## config.mk

```make
export PLATFORM = asap7
export DESIGN_NAME = mismatch_tracker
export DESIGN_NICKNAME = d
export VERILOG_FILES = /design/src/rtl/minterm_equiv_checker_mismatch_tracker.sv
export SDC_FILE = /design/constraint.sdc
export NUM_CORES = 1
export LEC_CHECK = 0
export ABC_AREA = 1
export BUFFER_PORTS_ARGS = -buffer_cell BUFx2_ASAP7_75t_R
export CAP_MARGIN = 20
export CORE_ASPECT_RATIO = 0.75
export CORE_MARGIN = 1
export CORE_UTILIZATION = 32
export CORNER = BC
export DETAILED_ROUTE_END_ITERATION = 8
export PLACE_DENSITY = 0.59
export SLEW_MARGIN = 10
export SYNTH_ARGS = -nofsm -noshare
export SYNTH_HDL_FRONTEND = slang
export SYNTH_SLANG_ARGS = --single-unit
```

## constraint.sdc

```tcl
# times in ps, capacitances in fF
create_clock -name clk -period 120 [get_ports clk]
set_input_delay 18 -clock clk [delete_from_list [all_inputs] [get_ports clk]]
set_output_delay 18 -clock clk [all_outputs]
set_load 3 [all_outputs]
```

## src/rtl/minterm_equiv_checker_mismatch_tracker.sv

```systemverilog
// mismatch_tracker: counts mismatching minterms and latches the lowest one seen in a sweep
module mismatch_tracker #(
    parameter int N_VARS = 4
) (
    input  logic              clk,
    input  logic              rst_n,
    input  logic              clear,
    input  logic              sample_en,
    input  logic              mismatch,
    input  logic [N_VARS-1:0] minterm,
    output logic [N_VARS:0]   mismatch_cnt,
    output logic [N_VARS-1:0] first_bad,
    output logic              first_bad_valid
);
    logic [N_VARS:0]   cnt_q, cnt_d;
    logic [N_VARS-1:0] fb_q, fb_d;
    logic              fbv_q, fbv_d, hit;

    always_comb begin
        hit   = sample_en && mismatch;
        cnt_d = clear ? '0 : cnt_q + (N_VARS+1)'(hit);
        fb_d  = clear ? '0 : (hit && !fbv_q) ? minterm : fb_q;
        fbv_d = clear ? 1'b0 : fbv_q | hit;
    end

    always_ff @(posedge clk or negedge rst_n) begin
        if (!rst_n) begin
            cnt_q <= '0;
            fb_q  <= '0;
            fbv_q <= 1'b0;
        end else begin
            cnt_q <= cnt_d;
            fb_q  <= fb_d;
            fbv_q <= fbv_d;
        end
    end

    assign mismatch_cnt    = cnt_q;
    assign first_bad       = fb_q;
    assign first_bad_valid = fbv_q;
endmodule

```

==> flow_summary.yaml, run 1 <==
die:
  start_util: 0.3378
  num_rows: 15
  die_h_um: 6.244
  dieArea_um2: 47.82
  coreArea_um2: 22.74
  dieWidth_um: 7.658
  boundaryPins: 19
run_status:
  status: "finished, violations left"
  violations: "negative setup slack"
place:
  dp_cells: 114
  dpl_cell_area_um2: 10.44
  port_buffers: 18
  pre_cts_slack_ps: 5.576
  dp_hpwl_um: 118.4
  place_congestion: 0.4574
setup_path:
  critPathLaunch: "mismatch_cnt[0]$_DFF_PN0_"
  cp_max_fo: 2
  crit_required_ps: 102
  critPathMaxStageDelay_ps: 43
  cpLargestDelayFamily: "flip-flops"
  cp-end-kind: "output pin"
  crit_chain: "BUFx3 -> INVx2 -> BUFx6f"
  critPathSlowestCell: "DFFASRHQNx1"
  worstSetupStartpointType: "flip-flop"
  cp.arrival_ps: 107
  worst-path-buf-inv: 3
  r2r-start: "mismatch_cnt[0]$_DFF_PN0_"
  worstSetupPathType: "reg2out"
drt:
  wl_per_cell_um: 1.194
  dr_wl_m4_um: 12
  drt_iter0_drc: 1
  viasPerCell: 4.763
  drtPass1Iterations: 2
  route.detailed.drc: 0
  wl_m3_um: 79
  ant_nets: 0
  routed_wl_um: 166
  wl_m2_um: 58
  num_vias: 662
grt:
  use_m2: 0.09802
  m3_usage: 0.09714
  gr-usage-all-layers: 0.04959
  grt_pass1_wl_um: 284
  top_usage_layer: "M2"
  grt_max_degree: 7
  use_m4: 0.01300
  grt_pass1_vias: 654
  overflow: 0
logic_synthesis:
  yosysTopAreaCell: "DFFASRHQNx1"
  synth_fa_ha_area_frac: 0
  synth_comb_area_leader: "simple AND/OR/NAND/NOR gates"
  yosysWarnings: 1
  yosys.area_share.simple: 0.2030
  syn_inst: 55
  synth_top_area_share: 0.4934
  ys_top_cells_by_area: "DFFASRHQNx1, NOR2x1, OAI22x1"
  ys_seq_area_frac: 0.4934
  synthXorXnorAreaFrac: 0
  netlist_area_um2: 7.684
  synth_area_per_cell_um2: 0.1397
  synth.distinct_cells: 14
  ys_ff_latch: 10
  synth_compound_area_frac: 0.1935
timing:
  finalMaxSlewViolations: 0
  worstMarginPinSlew_ps: 41.06
  rsz0062_at_grt: "true"
  timing.slew.headroom: 0.8717
  fin_tns_setup_ps: -11.44
  finalCritPeriodShare: 1.037
  hold_viol: 0
  setup_viol: 4
  fmax_mhz: 8032
  period_minus_slack_ps: 124.5
  setup_ws_ps: -4.496
  clock_skew_ps: 0.1635
power_and_ir_drop:
  internal-power_uw: 149.5
  power_density_nw_per_um2: 17520
  seqPwrFrac: 0.365
  leakage_nw: 7.224
  power.total_uw: 231.6
  clkPwrFrac: 0.323
  p_switching_uw: 82.18
  combPwrFrac: 0.312
  swShare: 0.3548
  ir_drop_mv: 5.639
cts:
  path_clk_slew_ps: 14
  clockRootBuffer: "BUFx2"
  cts.sinks: 10
  cts_tree: "done"
  numCtsBuffers: 3
  clockBufferDepth: 2
  htreeDepth: 1
  clkLatencyLatePin_ps: 29
cells_and_area:
  layout_common_cells: "BUFx2, BUFx3, INVx1, DFFASRHQNx1, TIEHIx1"
  fin_cells: 139
  antennaDiodeCount: 0
  fill_cells: 133
  final_nets: 120
  layout-drive-gt1-share: 0.5413
  area.growth.synth_to_final_pct: 72.10
  design_area_um2: 13.22
  final_common_cell: "BUFx2"
hold_path:
  hold_path.startpoint: "minterm[2]"
  worstHoldPathType: "in2reg"
job:
  maxCapViolations: 0
## final timing paths
check	endpoint	slack (ps)	cells past startpoint
worst max-delay path	mismatch_cnt[0]	-4	3
min in group asynchronous	first_bad[1]$_DFFE_PN0P_	6	3
worst min register to register	first_bad[0]$_DFFE_PN0P_	39	1
worst max register to register	mismatch_cnt[0]$_DFF_PN0_	-3	5
max in group asynchronous	mismatch_cnt[0]$_DFF_PN0_	80	4
worst min-delay path	first_bad[2]$_DFFE_PN0P_	0.5	3
## cells by family (layout without fill, tap and decap cells)
logic type,after synthesis,after routing
buf+inv,17,62
flops,10,10
other cells,1,10
compound gates,12,12
simple gates,15,15
## per-layer routing
layer,vias up,share of wire
M3,39,0.48
M7,-,0
M1,262,-
M4,18,0.072
M2,343,0.35
M6,0,0
M5,0,0.090
## per-stage QoR
stage                 util  hold slack (ps)
finish              0.5814           0.4907
global placement    0.4590            22.76
CTS                 0.5372           0.6217
global route        0.5814            1.117
detailed placement  0.4590            22.53
floorplan                -            1.097
## synth_stat cells
master	instances
NOR2x2	1
NOR3x1	1
DFFASRHQNx1	10
INVx1	13
NOR2x1	7
OAI22x1	4
TIEHIx1	1
INVx2	4
AND3x1	1
NAND2x2	2
AO21x1	1
NAND2x1	3
AOI21x1	3
OAI21x1	4
## state kept, by name (all words and copies together), names as in the netlist
| signal | count |
|---|---|
| mismatch_cnt | 5 |
| first_bad_valid | 1 |
| first_bad | 4 |
## worst min-delay path, delay by kind of cell
family	cells	cell delay (ps)
buf+inv	2	17
compound gates	1	6
## cell type report
| class | instances | area [µm²] | area share |
|---|---|---|---|
| sequential | 10 | 3.791 | 0.2867 |
| timing repair buffer | 42 | 3.703 | 0.2800 |
| multi-input combinational | 27 | 3.353 | 0.2536 |
| tap | 30 | 0.8748 | 0.06615 |
| inverter | 17 | 0.8456 | 0.06395 |
| tie | 10 | 0.4374 | 0.03308 |
| clock buffer | 3 | 0.2187 | 0.01654 |
## power groups by stage
stage | registers (mW) | clock network [mW] | logic (mW)
detailed placement | 0.0879 | 0 | 0.0463
CTS | 0.0849 | 0.0757 | 0.0628
floorplan | 0.0877 | 0 | 0.0269
global placement | 0.0877 | 0 | 0.0460
finish | 0.0845 | 0.0748 | 0.0723
global route | 0.0847 | 0.0806 | 0.0753
## repair_timing
action,CTS,global route
endpoints found under the setup margin,6,17
gates resized for setup,8,10
pin swaps,0,5
setup buffers,9,6
endpoints found under the hold margin,14,0
hold buffers,7,0
Power figures use the tool's default switching activity.
==> run 2, diff against run 1 <==
CORE_MARGIN = 2.5   (was 1)
==> run 2 against run 1 <==
Against the previous run:
- the flow still finishes with violations (negative setup slack)
- combinational power fell by 2%
- clock skew rose by 2.4 ps
- count of clock-buffer cells in the layout rose by 1
- sequential share of layout area fell by 0.77 points
- critical path depth did not move
- highest routed layer unchanged
- sequential power barely moved
- fmax fell by 4.8%
==> flow_summary.yaml, run 2 (same netlist as run 1, synthesis figures left out) <==
timing:
  worstMarginPinSlew_ps: 40.26
  hold_viol: 0
  fmax_mhz: 7645
  setup_viol: 7
  clock_skew_ps: 2.587
  period_minus_slack_ps: 130.8
  finalCritPeriodShare: 1.090
  setup_ws_ps: -10.81
  finalMaxSlewViolations: 0
  rsz0062_at_grt: "true"
  timing.slew.headroom: 0.8742
cells_and_area:
  largest_reg_flops: 5
  final_nets: 122
  final_common_cell: "BUFx3"
  layout-drive-gt1-share: 0.5625
  antennaDiodeCount: 0
  area.growth.synth_to_final_pct: 76.84
  design_area_um2: 13.59
  layout_common_cells: "BUFx3, BUFx2, DFFASRHQNx1, TIEHIx1, INVx1"
die:
  start_util: 0.3620
  num_rows: 14
  dieArea_um2: 98.52
  die_h_um: 9.244
  coreArea_um2: 21.23
  boundaryPins: 19
  dieWidth_um: 10.66
setup_path:
  rr_worst_depth: 5
  r2r-start: "mismatch_cnt[0]$_DFF_PN0_"
  worstSetupPathType: "reg2out"
  r2r-end: "mismatch_cnt[3]$_DFF_PN0_"
  crit_required_ps: 102
  cp.arrival_ps: 113
  worstSetupStartpointType: "flip-flop"
  cp_max_fo: 2
  cp-end-kind: "output pin"
  rrSetupSlack_ps: -2
cts:
  cts_tree: "done"
  numCtsBuffers: 3
  clkLatencyLatePin_ps: 30
  htreeDepth: 1
  path_clk_slew_ps: 16
  clockBufferDepth: 2
  cts.sinks: 10
  clockRootBuffer: "BUFx2"
power_and_ir_drop:
  internal-power_uw: 185.2
  power_density_nw_per_um2: 19970
  leakage_nw: 7.868
  ir_drop_mv: 7.879
  clkPwrFrac: 0.429
  power.total_uw: 271.4
  p_switching_uw: 86.13
  combPwrFrac: 0.260
  seqPwrFrac: 0.311
  swShare: 0.3174
drt:
  dr.max_layer_used: "M5"
  wl_m3_um: 89
  wl_m2_um: 72
  route.detailed.drc: 0
  drtPass1Iterations: 2
  drt_iter0_drc: 2
  wl_per_cell_um: 1.364
  viasPerCell: 4.686
  routed_wl_um: 191
  ant_nets: 0
  num_vias: 656
  dr_wl_m4_um: 20
place:
  dpl_cell_area_um2: 10.47
  port_buffers: 18
  place_congestion: 0.4644
  dp_hpwl_um: 144.6
grt:
  grt_max_degree: 11
  overflow: 0
  gr-usage-all-layers: 0.02368
  grt_pass1_vias: 596
  grt_pass1_wl_um: 288
hold_path:
  hold_path_depth: 3
  min_to: "first_bad_valid$_DFF_PN0_"
  worstHoldPathType: "in2reg"
  hold_path.startpoint: "clear"
run_status:
  violations: "negative setup slack"
  status: "finished, violations left"
job:
  maxCapViolations: 0
[run 2: changes by cell type in the layout (fill, tap and decap cells not counted), sizes merged]
cell,change
BUF,+3
[run 2: worst max-delay path by stage]
stage / start / slack [ps] / to
global placement: mismatch_cnt[0]$_DFF_PN0_ / 6 / mismatch_cnt[1]$_DFF_PN0_
CTS: mismatch_cnt[2]$_DFF_PN0_ / -10 / mismatch_cnt[2]
detailed placement: mismatch_cnt[0]$_DFF_PN0_ / 6 / mismatch_cnt[1]$_DFF_PN0_
finish: mismatch_cnt[2]$_DFF_PN0_ / -11 / mismatch_cnt[2]
floorplan: mismatch_cnt[1]$_DFF_PN0_ / 4 / mismatch_cnt[2]$_DFF_PN0_
global route: mismatch_cnt[2]$_DFF_PN0_ / -13 / mismatch_cnt[2]
[run 2: critical path, cell delays in order (launching register included)]
cell and delay, ps:
DFFASRHQNx1 45, BUFx3 19, INVx3 6, BUFx6f 12
[run 2: timing repair]
action	CTS	global route
hold endpoints to repair	15	0
setup buffers	12	5
gates resized for setup	16	8
hold buffers	7	0
endpoints found under the setup margin	8	18
pin swaps	5	6
[run 2: through the flow]
stage | util | worst slack (ps) | hold WS (ps) | setup TNS [ps] | instances
final | 0.6401 | -10.81 | 6.384 | -23.06 | 140
after global routing | 0.6401 | -13.12 | 5.889 | -60.30 | 140
after CTS | 0.6106 | -10.21 | 5.922 | -30.03 | 136
after detailed placement | 0.4931 | 5.777 | 22.77 | 0 | 113
after global placement | 0.4931 | 6.194 | 22.73 | 0 | 113
after floorplan | - | 3.768 | 1.097 | 0 | 64
[run 2: cell type report]
cell class | instances | area (µm²)
tap | 28 | 0.8165
sequential | 10 | 3.791
tie | 10 | 0.4374
multi-input combinational | 27 | 3.353
clock buffer | 4 | 0.3937
timing repair buffer | 44 | 3.922
inverter | 17 | 0.8748
fill | 131 | 7.640
[run 2: layer usage]
metal / GRT usage / vias to the layer above
M6: 0 / 0
M5: 0.008150 / 0
M1: - / 267
M7: 0 / -
M2: 0.04856 / 349
M4: 0.02095 / 12
M3: 0.03995 / 28
[run 2: power groups by stage]
stage,Combinational (mW),Sequential [mW],Clock [mW]
finish,0.0706,0.0843,0.116
global route,0.0735,0.0845,0.122
CTS,0.0679,0.0845,0.118
detailed placement,0.0467,0.0878,0
global placement,0.0466,0.0877,0
floorplan,0.0269,0.0877,0
==> run 3, diff against run 2 <==
clock period = 160 ps   (was 120 ps; I/O delays follow)
==> run 3 against run 2 <==
Against the previous run:
- the run now ends clean
- via count down 20%
- sequential power down 23%
- clock skew down 1.0 ps
- wire length down 12%
- hold slack worse by 4.2 ps
- sequential share of layout area up 8.2 points
==> flow_summary.yaml, run 3 (same netlist as run 1, synthesis figures left out) <==
timing:
  fin_tns_setup_ps: 0
  finalMaxSlewViolations: 0
  setup_viol: 0
  rsz0062_at_grt: "false"
  worstMarginPinSlew_ps: 42.94
  clock_skew_ps: 1.565
  period_minus_slack_ps: 142.5
  timing.slew.headroom: 0.8658
  finalCritPeriodShare: 0.8905
  setup_ws_ps: 17.53
  hold_viol: 0
  fmax_mhz: 7019
die:
  boundaryPins: 19
  dieWidth_um: 10.66
  num_rows: 14
  dieArea_um2: 98.52
  coreArea_um2: 21.23
  start_util: 0.3620
  die_h_um: 9.244
drt:
  ant_nets: 0
  dr_wl_m4_um: 18
  num_vias: 528
  routed_wl_um: 168
  wl_per_cell_um: 1.474
  wl_m2_um: 70
  drtPass1Iterations: 2
  route.detailed.drc: 0
  wl_m3_um: 65
  drt_iter0_drc: 9
  viasPerCell: 4.632
grt:
  gr-usage-all-layers: 0.02205
  grt_max_degree: 11
  overflow: 0
  grt_pass1_wl_um: 262
  grt_pass1_vias: 513
setup_path:
  cpLargestDelayFamily: "flip-flops"
  worstSetupPathType: "reg2out"
  crit_chain: "INVx1 -> BUFx2"
  critPathMaxStageDelay_ps: 50
  worstSetupStartpointType: "flip-flop"
  cp.arrival_ps: 118
  cp_max_fo: 3
  critPathSlowestCell: "DFFASRHQNx1"
  cp-end-kind: "output pin"
  r2r-start: "mismatch_cnt[0]$_DFF_PN0_"
  critPathLaunch: "mismatch_cnt[1]$_DFF_PN0_"
  worst-path-buf-inv: 2
  crit_required_ps: 136
cts:
  clockBufferDepth: 2
  cts_resized: 0
  clkLatencyLatePin_ps: 29
  numCtsBuffers: 3
  cts.sinks: 10
  htreeDepth: 1
  path_clk_slew_ps: 14
  clockRootBuffer: "BUFx2"
  cts_tree: "done"
power_and_ir_drop:
  ir_drop_mv: 5.072
  swShare: 0.3624
  internal-power_uw: 97.99
  leakage_nw: 4.181
  seqPwrFrac: 0.421
  power_density_nw_per_um2: 14640
  p_switching_uw: 55.70
  clkPwrFrac: 0.364
  combPwrFrac: 0.215
cells_and_area:
  final_util: 0.4945
  final_nets: 97
  area.growth.synth_to_final_pct: 36.62
  layout_common_cells: "BUFx2, INVx1, DFFASRHQNx1, TIEHIx1, NOR2x1"
  fill_cells: 127
  final_common_cell: "BUFx2"
  largest_reg_flops: 5
  layout-drive-gt1-share: 0.3372
  antennaDiodeCount: 0
hold_path:
  worstHoldPathType: "in2reg"
  hold_path.startpoint: "clear"
place:
  place_congestion: 0.4623
  dp_hpwl_um: 142.1
  port_buffers: 18
  pre_cts_slack_ps: 40.50
run_status:
  status: "completed"
job:
  maxCapViolations: 0
## run 3: through the flow
step           total power, mW  instance area (µm²)  cells  hold WS, ps
2_1_floorplan          0.08600                8.077     64        7.097
3_3_place_gp           0.09900                10.21    110        28.80
3_5_place_dp           0.09916                10.21    110        28.84
4_1_cts                 0.1556                10.50    114        1.643
5_1_grt                 0.1604                10.50    114        1.377
6_report                0.1537                10.50    114        2.214
## run 3: final cells by class
cell class                 instances  area, µm²  share of cell area
tap                               28     0.8165             0.07778
clock buffer                       3     0.2187             0.02083
sequential                        10      3.791              0.3611
multi-input combinational         27      3.047              0.2903
timing repair buffer              19      1.385              0.1319
inverter                          17     0.8019             0.07639
tie                               10     0.4374             0.04167
## run 3: worst reg2reg max path, stage delays in order (launching register included)
cell and delay, ps:
DFFASRHQNx1 57, NOR2x2 18, NAND2x2 14, NOR2x1 10
NOR2x1 9
## run 3: final timing paths
path                                              to  slack (ps)  cells past startpoint
setup / recovery                     mismatch_cnt[1]          18                      2
hold / removal             first_bad_valid$_DFF_PN0_           2                      2
setup reg to reg           mismatch_cnt[2]$_DFF_PN0_          40                      4
hold reg to reg             first_bad[1]$_DFFE_PN0P_          39                      1
max in group asynchronous  first_bad_valid$_DFF_PN0_         144                      2
min in group asynchronous   first_bad[1]$_DFFE_PN0P_           6                      2
## run 3: repair_timing
item | in CTS | in global routing
setup buffers | 0 | 0
hold buffers | 1 | 0
hold endpoints to repair | 10 | 0
## run 3: power groups by stage
stage	Clock, mW	Combinational (mW)	Sequential [mW]
global placement	0	0.0329	0.0661
finish	0.0559	0.0330	0.0647
detailed placement	0	0.0330	0.0661
CTS	0.0573	0.0336	0.0647
global route	0.0604	0.0351	0.0649
floorplan	0	0.0202	0.0658
## run 3: routing by layer
layer,global-route usage,up-vias,share of wire
M7,0,-,0
M6,0,0,0
M5,0.009372,0,0.077
M4,0.02177,12,0.11
M3,0.03294,22,0.39
M2,0.04663,277,0.42
M1,-,217,-
